===== src/rtl/dma_pkg.sv =====
// Shared widths and fetch-state encoding for the DMA read engine.
// Imported by dma_reader and dma_rd_fifomem.
package dma_pkg;

    localparam int DMA_LEN_W  = 16;
    localparam int DMA_ADDR_W = 32;

    typedef enum logic {
        IDLE = 1'b0,
        REQ  = 1'b1
    } fetch_state_t;

endpackage


===== src/rtl/dma_rd_fifomem.sv =====
// Word storage for the DMA read FIFO.
// Synchronous write port, asynchronous read port.
module dma_rd_fifomem
    import dma_pkg::*;
#(
    parameter int WORDS = 16,
    parameter int AW    = $clog2(WORDS)
) (
    input  logic                  clk,
    input  logic                  we,
    input  logic [AW-1:0]         waddr,
    input  logic [DMA_ADDR_W-1:0] wdata,
    input  logic [AW-1:0]         raddr,
    output logic [DMA_ADDR_W-1:0] rdata
);

    logic [DMA_ADDR_W-1:0] mem [WORDS];

    always_ff @(posedge clk) begin
        if (we) begin
            mem[waddr] <= wdata;
        end
    end

    assign rdata = mem[raddr];

endmodule


===== src/rtl/dma_reader.sv =====
// Single-outstanding-read DMA engine feeding a FIFO toward a sink.
// Optional abort input when DMA_READER_ABORT_EN is defined.
module dma_reader
    import dma_pkg::*;
#(
    parameter int FIFO_WORDS = 16
) (
    input  logic                  clk,
    input  logic                  reset_n,
    input  logic [DMA_ADDR_W-1:0] src_addr,
    input  logic [DMA_LEN_W-1:0]  len,
    input  logic                  run,
`ifdef DMA_READER_ABORT_EN
    input  logic                  abort,
`endif
    output logic                  done,
    output logic [DMA_ADDR_W-1:0] mem_addr,
    output logic                  mem_rd,
    input  logic [DMA_ADDR_W-1:0] mem_data,
    input  logic                  mem_rdy,
    output logic [DMA_ADDR_W-1:0] dst_data,
    output logic                  dst_valid,
    input  logic                  dst_ack
);

    localparam int AW = $clog2(FIFO_WORDS);
    localparam logic [AW:0] DEPTH = (AW+1)'(FIFO_WORDS);
    localparam logic [AW:0] PTR_ONE = (AW+1)'(1);
    localparam logic [DMA_LEN_W-1:0] LEN_ONE = DMA_LEN_W'(1);

    fetch_state_t         state;
    logic [DMA_LEN_W-1:0] words_left_mem;
    logic [DMA_LEN_W-1:0] words_left_dst;
    logic [AW:0]          wr_ptr;
    logic [AW:0]          rd_ptr;
    logic [AW:0]          occ;
    logic                 rd_hit;
    logic                 push;
    logic                 pop;
    logic                 start;
    logic                 unused_bits;

    assign unused_bits = ^src_addr[1:0];
    assign occ         = wr_ptr - rd_ptr;
    assign done        = (words_left_dst == '0);
    assign dst_valid   = (occ != '0);
    assign pop         = dst_valid && dst_ack;
    assign rd_hit      = (state == REQ) && mem_rdy;
    assign start       = done && run;

`ifdef DMA_READER_ABORT_EN
    logic abort_pend;
    logic kill;

    // In REQ the outstanding read must land before the engine can stop.
    assign kill = ((state == IDLE) && abort)
               || (rd_hit && (abort || abort_pend));
    assign push = rd_hit && !kill;

    always_ff @(posedge clk) begin
        if (!reset_n) begin
            abort_pend <= 1'b0;
        end else if (kill) begin
            abort_pend <= 1'b0;
        end else if ((state == REQ) && abort) begin
            abort_pend <= 1'b1;
        end
    end
`else
    assign push = rd_hit;
`endif

    always_ff @(posedge clk) begin
        if (!reset_n) begin
            state          <= IDLE;
            mem_rd         <= 1'b0;
            mem_addr       <= '0;
            words_left_mem <= '0;
            words_left_dst <= '0;
            wr_ptr         <= '0;
            rd_ptr         <= '0;
`ifdef DMA_READER_ABORT_EN
        end else if (kill) begin
            state          <= IDLE;
            mem_rd         <= 1'b0;
            words_left_mem <= '0;
            words_left_dst <= '0;
            wr_ptr         <= '0;
            rd_ptr         <= '0;
`endif
        end else begin
            if (done) begin
                wr_ptr <= '0;
                rd_ptr <= '0;
            end else begin
                if (push) wr_ptr <= wr_ptr + PTR_ONE;
                if (pop)  rd_ptr <= rd_ptr + PTR_ONE;
            end

            if (start) begin
                mem_addr       <= {src_addr[31:2], 2'b00};
                words_left_mem <= len;
                words_left_dst <= len;
            end else begin
                if (push) begin
                    words_left_mem <= words_left_mem - LEN_ONE;
                    mem_addr[31:2] <= mem_addr[31:2] + 30'd1;
                end
                if (pop) begin
                    words_left_dst <= words_left_dst - LEN_ONE;
                end
            end

            // A fresh start goes straight to REQ so the first read
            // issues in the cycle right after acceptance.
            case (state)
                IDLE: begin
                    if ((words_left_mem != '0 && occ < DEPTH)
                        || (start && len != '0)) begin
                        state  <= REQ;
                        mem_rd <= 1'b1;
                    end
                end
                REQ: begin
                    if (mem_rdy) begin
                        state  <= IDLE;
                        mem_rd <= 1'b0;
                    end
                end
                default: begin
                    state  <= IDLE;
                    mem_rd <= 1'b0;
                end
            endcase
        end
    end

    dma_rd_fifomem #(
        .WORDS (FIFO_WORDS)
    ) u_mem (
        .clk   (clk),
        .we    (push),
        .waddr (wr_ptr[AW-1:0]),
        .wdata (mem_data),
        .raddr (rd_ptr[AW-1:0]),
        .rdata (dst_data)
    );

endmodule


===== config.mk =====
export PLATFORM = ihp-sg13g2
export DESIGN_NAME = dma_reader
export DESIGN_NICKNAME = d
export VERILOG_FILES = /design/src/rtl/dma_pkg.sv /design/src/rtl/dma_rd_fifomem.sv /design/src/rtl/dma_reader.sv
export SDC_FILE = /design/constraint.sdc
export NUM_CORES = 1
export LEC_CHECK = 0
export ABC_AREA = 1
export BUFFER_PORTS_ARGS = -buffer_cell sg13g2_buf_2
export CORE_MARGIN = 24
export CORE_UTILIZATION = 45
export CTS_CLUSTER_SIZE = 7
export DETAILED_ROUTE_END_ITERATION = 7
export GPL_TIMING_DRIVEN = 0
export PLACE_DENSITY = 0.7
export RECOVER_POWER = 100
export SLEW_MARGIN = 30
export SYNTH_ARGS = -nofsm -noshare
export SYNTH_HDL_FRONTEND = slang
export SYNTH_SLANG_ARGS = --single-unit

===== constraint.sdc =====
create_clock -name clk -period 2.35 [get_ports clk]
set_input_delay 0.47 -clock clk [delete_from_list [all_inputs] [get_ports clk]]
set_output_delay 0.47 -clock clk [all_outputs]
set_load 0.01 [all_outputs]

==> metrics, run 1 <==
final-report hold violation count 0; worst slack, placed -1040 ps; Metal2 WL 73,100 um; Die Span Y 387 um; type of the worst setup path register to register; Critical Path Max Stage Delay 190 ps; Synth area leaders dfrbpq_1, o21ai_1, nand2_1; Post-DP Area 0.0594 sq mm; FMAX 387 MHz; Die Area about 0.15 sq mm; CP endpoint kind register; failing checks max-fanout violations, negative setup slack; Clock Skew 20.9 ps; leakage power 3320 nW; IO Port Bufs 146; Post-Syn Area approximately 0.052 sq mm; H-tree lvl count 4; P&R area growth vs syn 31.0%; core footprint 0.114 sq mm; largest net degree at the start of global routing 17; synthesized flop and latch total between 500 and 600; Slowest-stage cell, CP dfrbpq_2; Die X a little under 400 um; Routed WL 168,000 um; Worst-Margin Slew roughly 370 ps; 1st-pass router iterations 7; placed cell count between 4,000 and 5,000; Fillers 5,982; Post-Syn Instances approximately 3,400; vias in the first global route 27,000; Tcrit/Tclk final 110%; fin crit period 2590 ps; CTS tree built; CTS buffer count 102; diode count 0; Post-route DRC 0; hold crit path type register to register; CP most frequent cell nor2_2; YS warnings 1; number of I/O pins approximately 150; Clock Pin Slew Worst Setup and Hold Paths 20 ps; relative slew slack 85.2%; max-fanout violation count 1; initial antenna violation count 1; post-synth top area share 55.8%; Hold Slack 287 ps; Final setup violation count 57; CTS Hold Buffers Added 0; grt total ovfl 0; GRT Total Usage 14.0%; pwr dens just over 500 mW/mm^2; post-synth top area cell dfrbpq_1; Final Cell Area 0.0679 sq mm; RSZ-0062 raised after global routing true; arrival time worst endpoint 2800 ps; worst IR drop on VDD 12.2 mV; TAP cells 0; # Max-Cap Violations 0; status complete, but fails checks; antenna-violating nets left 0; Slew Limit Fails 0; via count between 20,000 and 30,000; sequential cell area fraction in the yosys report 55.8%; DR WL Metal4 19,600 um; startpoint class of the critical path register; layout cell share with drive strength beyond 1 between 10 and 15%; Non-Filler Instances 4,581; Initial Utilization between 40% and 50%; Metal3 routed WL about 73,000 um; Multi-input gate area 0.0191 sq mm; Clock Sinks 590; drt initial violations ~2,800; syn avg cell area 15.4 sq um; vias per cell 6.36; Net count, final 4,656; Row Count around 90; clk root buf buf_16; dpl hpwl 128,000 um; Max clock buf depth 3; worst setup margin -236 ps; Max FO, Critical Path 8; Skew-Pair Late Insertion Delay 360 ps; Req. time, crit path approximately 2600 ps; DR WL/cell ~37 um; sequential cell area between 0.02 and 0.03 sq mm; synth unique cells 31; Placer Congestion 0.516; total power 34.6 mW; first-pass GRT wire length 229,000 um
==> final timing paths <==
path                                  start                          end  slack [ps]  depth (start not counted)
min reg2reg     u_mem.mem[14][25]$_DFFE_PP_  u_mem.mem[14][25]$_DFFE_PP_         290                          2
max reg2reg  words_left_dst[0]$_SDFFE_PN0P_     mem_addr[8]$_SDFFE_PN0P_        -240                         28
min             u_mem.mem[14][25]$_DFFE_PP_  u_mem.mem[14][25]$_DFFE_PP_         290                          2
max          words_left_dst[0]$_SDFFE_PN0P_     mem_addr[8]$_SDFFE_PN0P_        -240                         28
==> cells by family (layout without fill, tap and decap cells) <==
group,count (synthesis),after routing,share of synthesized area [%]
buffers and inverters,568,1204,7.47
xor gates and xnor gates,32,32,0.896
other,2,592,0.0280
AOI/OAI and AO/OA,1071,1071,19.2
and+or+nand+nor,1092,1092,16.6
DFF,590,590,55.8
==> metal layers <==
metal | vias to the layer above | part of all wire [%] | GRT usage (%)
Metal1 | 13500 | - | -
Metal2 | 13600 | 43 | 31.4
Metal3 | 1959 | 44 | 22.5
Metal4 | 126 | 12 | 2.63
Metal5 | - | 1.4 | 0.459
==> repair_timing <==
item	4_1_cts	5_1_grt
resized for setup	272	196
setup buffers	88	44
setup endpoints to repair	96	117
pin swaps	38	85
==> placed cells by master (no fill, tap or decap), types with 2 or more instances in the layout <==
cell type,count
a21oi_1,270
xnor2_1,21
nor3_2,11
buf_1,494
xor2_1,11
nand2_1,647
inv_2,6
nor2_2,17
nand2_2,16
buf_16,139
and2_1,14
buf_4,45
dfrbpq_2,6
nand2b_1,38
nor3_1,15
tielo,2
buf_8,77
tiehi,590
a22oi_1,46
nor2b_1,9
buf_2,179
nand4_1,8
inv_4,2
nor2_1,112
nor4_1,4
o21ai_1,720
inv_1,261
a21oi_2,5
dfrbpq_1,584
a221oi_1,30
nand3_1,199
==> stage by stage <==
step / util, % / setup TNS (ps)
after floorplan: - / 0
after global placement: 50.4 / -6280
after detailed placement: 52.1 / -55300
after CTS: 58.2 / -58.1
after global routing: 59.5 / -20070
final: 59.5 / -9350
==> synth_stat cells <==
master,number
a221oi_1,30
nor3_2,9
nand2_1,656
inv_1,267
or2_1,1
buf_1,275
buf_4,16
a22oi_1,46
nand4_1,8
a21oi_2,1
nor2_1,124
nor2b_1,10
xor2_1,11
o21ai_1,720
tielo,1
nor3_1,17
nor2_2,5
xnor2_1,21
inv_2,2
nand2b_1,38
inv_8,1
tiehi,1
a21oi_1,274
buf_16,1
nor4_1,4
and2_1,14
buf_2,2
nand2_2,7
nand3_1,199
buf_8,4
dfrbpq_1,590
==> cell type report <==
class / instances / share of cell area, %
Sequential cell: 590 / 42.6
Multi-Input combinational cell: 2195 / 28.2
Timing Repair Buffer: 531 / 8.63
Clock buffer: 114 / 7.62
Tie cell: 592 / 6.33
Buffer: 289 / 4.36
Inverter: 270 / 2.24
==> state kept, by name, indices dropped and copies added (netlist names), named ones only <==
signal / cells
u_mem.mem: 512
mem_addr: 30
words_left_dst: 16
words_left_mem: 16
rd_ptr: 5
wr_ptr: 5
mem_rd: 1
state: 1
==> worst max-delay path, delay by kind of cell (launching register included) <==
| family | cells | cell delay (ps) |
|---|---|---|
| and+or+nand+nor | 14 | 1250 |
| DFF | 1 | 190 |
| AOI/OAI and AO/OA | 2 | 180 |
| buffers and inverters | 12 | 820 |
==> where the power goes <==
group	internal [mW]	switching (mW)
clock network	7.03	3.36
logic	3.91	4.71
registers	15.2	0.453
Power figures use the tool's default switching activity.
==> inputs of run 2 (changes only) <==
==> constraint.sdc (replaced) <==
create_clock -name clk -period 2.35 [get_ports clk]
set_input_delay 0.47 -clock clk [delete_from_list [all_inputs] [get_ports clk]]
set_output_delay 0.47 -clock clk [all_outputs]
set_load 0.05 [all_outputs]
==> run 2 against run 1 <==
The run ends with max-fanout violations unresolved; first-iteration DRC count down 0.25%; largest cell class unchanged; clock skew down 11 ps; utilization increased by 0.74 points; die area is the same; flip-flop and latch count is the same; cell area is 1.2% higher; critical path depth fell by 19; combinational power down 1%; non-clock buffer count is 14 lower; critical endpoint is now dst_data[20]; final cell count shrank 0.22%; clock power barely moved.
==> metrics, run 2 (synthesis gave the netlist of run 1 again) <==
Largest register FFs 512; reg-to-reg slack, setup 40 ps; Clock Sinks 590; DR WL Metal4 22,300 um; Initial Utilization 45.5%; DR WL/cell 37.2 um; P&R area growth vs syn 32.6%; Skew-Pair Late Insertion Delay about 350 ps; Row Count 89; worst slack, placed -1090 ps; Tcrit/Tclk final 98.8%; H-tree lvl count 4; Post-route DRC 0; largest net degree at the start of global routing 17; most frequent cells in the layout o21ai_1, nand2_1, tiehi; worst r2r src mem_addr[4]$_SDFFE_PN0P_; hold_sp u_mem.mem[6][6]$_DFFE_PP_; Max FO, Critical Path 8; via count 28,900; 1st-pass router iterations 5; Clock Skew 10.3 ps; status complete, but fails checks; core footprint 0.114 sq mm; clk root buf buf_16; Largest Register u_mem.mem; Slowest-stage cell, CP dfrbpq_2; CP endpoint kind output port; initial antenna violation count 0; Die Span Y 387 um; grt total ovfl 0; worst IR drop on VDD 9.47 mV; # Max-Cap Violations 0; Slew Limit Fails 0; placed cell count approximately 4,400; leakage power approximately 3300 nW; worst setup margin 29.0 ps; Hold Path Stages 2; relative slew slack between 80% and 90%; CTS tree built; Top Metal Used Metal5; leading cell type in the layout, fill and taps excluded o21ai_1; fin crit period 2320 ps; number of I/O pins between 150 and 200; max-fanout violation count 1; RSZ-0062 raised after global routing true; Placer Congestion ~0.52; startpoint class of the critical path register; Hold Slack 286 ps; Metal2 WL roughly 70,000 um; FF-to-FF path depth 19; worst reg2reg endpoint mem_addr[29]$_SDFFE_PN0P_; Clock Pin Slew Worst Setup and Hold Paths 20 ps; vias in the first global route about 27,000; CTS buffer count between 100 and 150; worst-path cell chain buf_2 -> buf_8 -> buf_1 -> buf_1 -> o21ai_1 -> nand3_1 -> nand3_1 -> o21ai_1 -> buf_4; type of the worst setup path register to output port; failing checks max-fanout violations; Worst-Margin Slew 382 ps; Non-Filler Instances 4,571; antenna-violating nets left 0; arrival time worst endpoint between 1500 and 2000 ps; Metal3 routed WL 73,700 um; Fin Setup TNS 0 ps; Die Area 0.150 sq mm; pwr dens 503 mW/mm^2; hold crit path type register to register; drt initial violations 2,746; Die X 387 um; dpl hpwl 129,000 um; Final setup violation count 0; Routed WL 170,000 um; Critical Path Max Stage Delay between 200 and 300 ps; Final Util 60.3%; final-report hold violation count 0; FMAX 431 MHz; vias per cell between 6 and 7; Max clock buf depth 3; Req. time, crit path 1880 ps; layout cell share with drive strength beyond 1 approximately an eighth; GRT Total Usage 14.1%; Hold Crit Endpoint u_mem.mem[6][6]$_DFFE_PP_; TAP cells 0; Net count, final 4,642; biggest regs u_mem.mem (512), mem_addr (30); first-pass GRT wire length between 200,000 and 250,000 um; diode count 0; IO Port Bufs between 100 and 150
## run 2: cell types whose count changed in the layout (fill, tap and decap cells not counted), moves of 5 or more
cell	delta
buf_1	-48
buf_4	+33
a21oi_2	+6
buf_16	+13
a21oi_1	-6
buf_2	-20
nor2_2	-5
buf_8	+12
nor2_1	+5
## run 2: timing repair
| action | CTS | global route |
|---|---|---|
| setup buffers | 61 | 47 |
| hold buffers | 0 | 0 |
| pin swaps | 40 | 90 |
| setup endpoints to repair | 96 | 118 |
| endpoints found under the hold margin | 0 | 0 |
| resized for setup | 351 | 233 |
## run 2: cell type report
class	count	area, sq um
clock buffers	118	5200
plain buffers	289	3280
fillers	5772	45300
tie cells	592	4300
multi-input cells	2195	19200
repair buffers	517	6320
inverters	270	1510
flip-flops and latches	590	28900
## run 2: critical path: cells and delay by family, from the launching register on
family / cells / cell delay (ps)
simple gates: 2 / 200
compound gates: 2 / 240
buf+inv: 5 / 770
flops: 1 / 270
## run 2: metrics by stage
stage	area (sq um)	power, mW
6_report	68700	34.5
2_1_floorplan	56100	20.0
4_1_cts	66600	33.6
5_1_grt	68700	35.5
3_5_place_dp	59400	22.4
3_3_place_gp	57400	21.9
## run 2: worst max path at each step
stage	from	to	slack, ps	depth (start not counted)
after floorplan	mem_addr[2]$_SDFFE_PN0P_	mem_addr[31]$_SDFFE_PN0P_	4	20
after global placement	register	dst_data[31]	-420	8
after detailed placement	register	dst_data[0]	-1090	12
after CTS	words_left_dst[1]$_SDFFE_PN0P_	done	-90	18
after global routing	mem_addr[4]$_SDFFE_PN0P_	mem_addr[29]$_SDFFE_PN0P_	-150	19
final	register	dst_data[20]	30	9
## run 2: power by group
| group | switching, mW | internal (mW) |
|---|---|---|
| registers | 0.433 | 15.2 |
| clock network | 3.39 | 7.05 |
| logic | 5.12 | 3.40 |
| total | 8.94 | 25.6 |
## run 2: per-layer routing
layer,vias up,global-route usage [%]
Metal1,13500,-
Metal4,227,3.34
Metal2,13200,30.6
Metal5,-,0.388
Metal3,1919,23.0
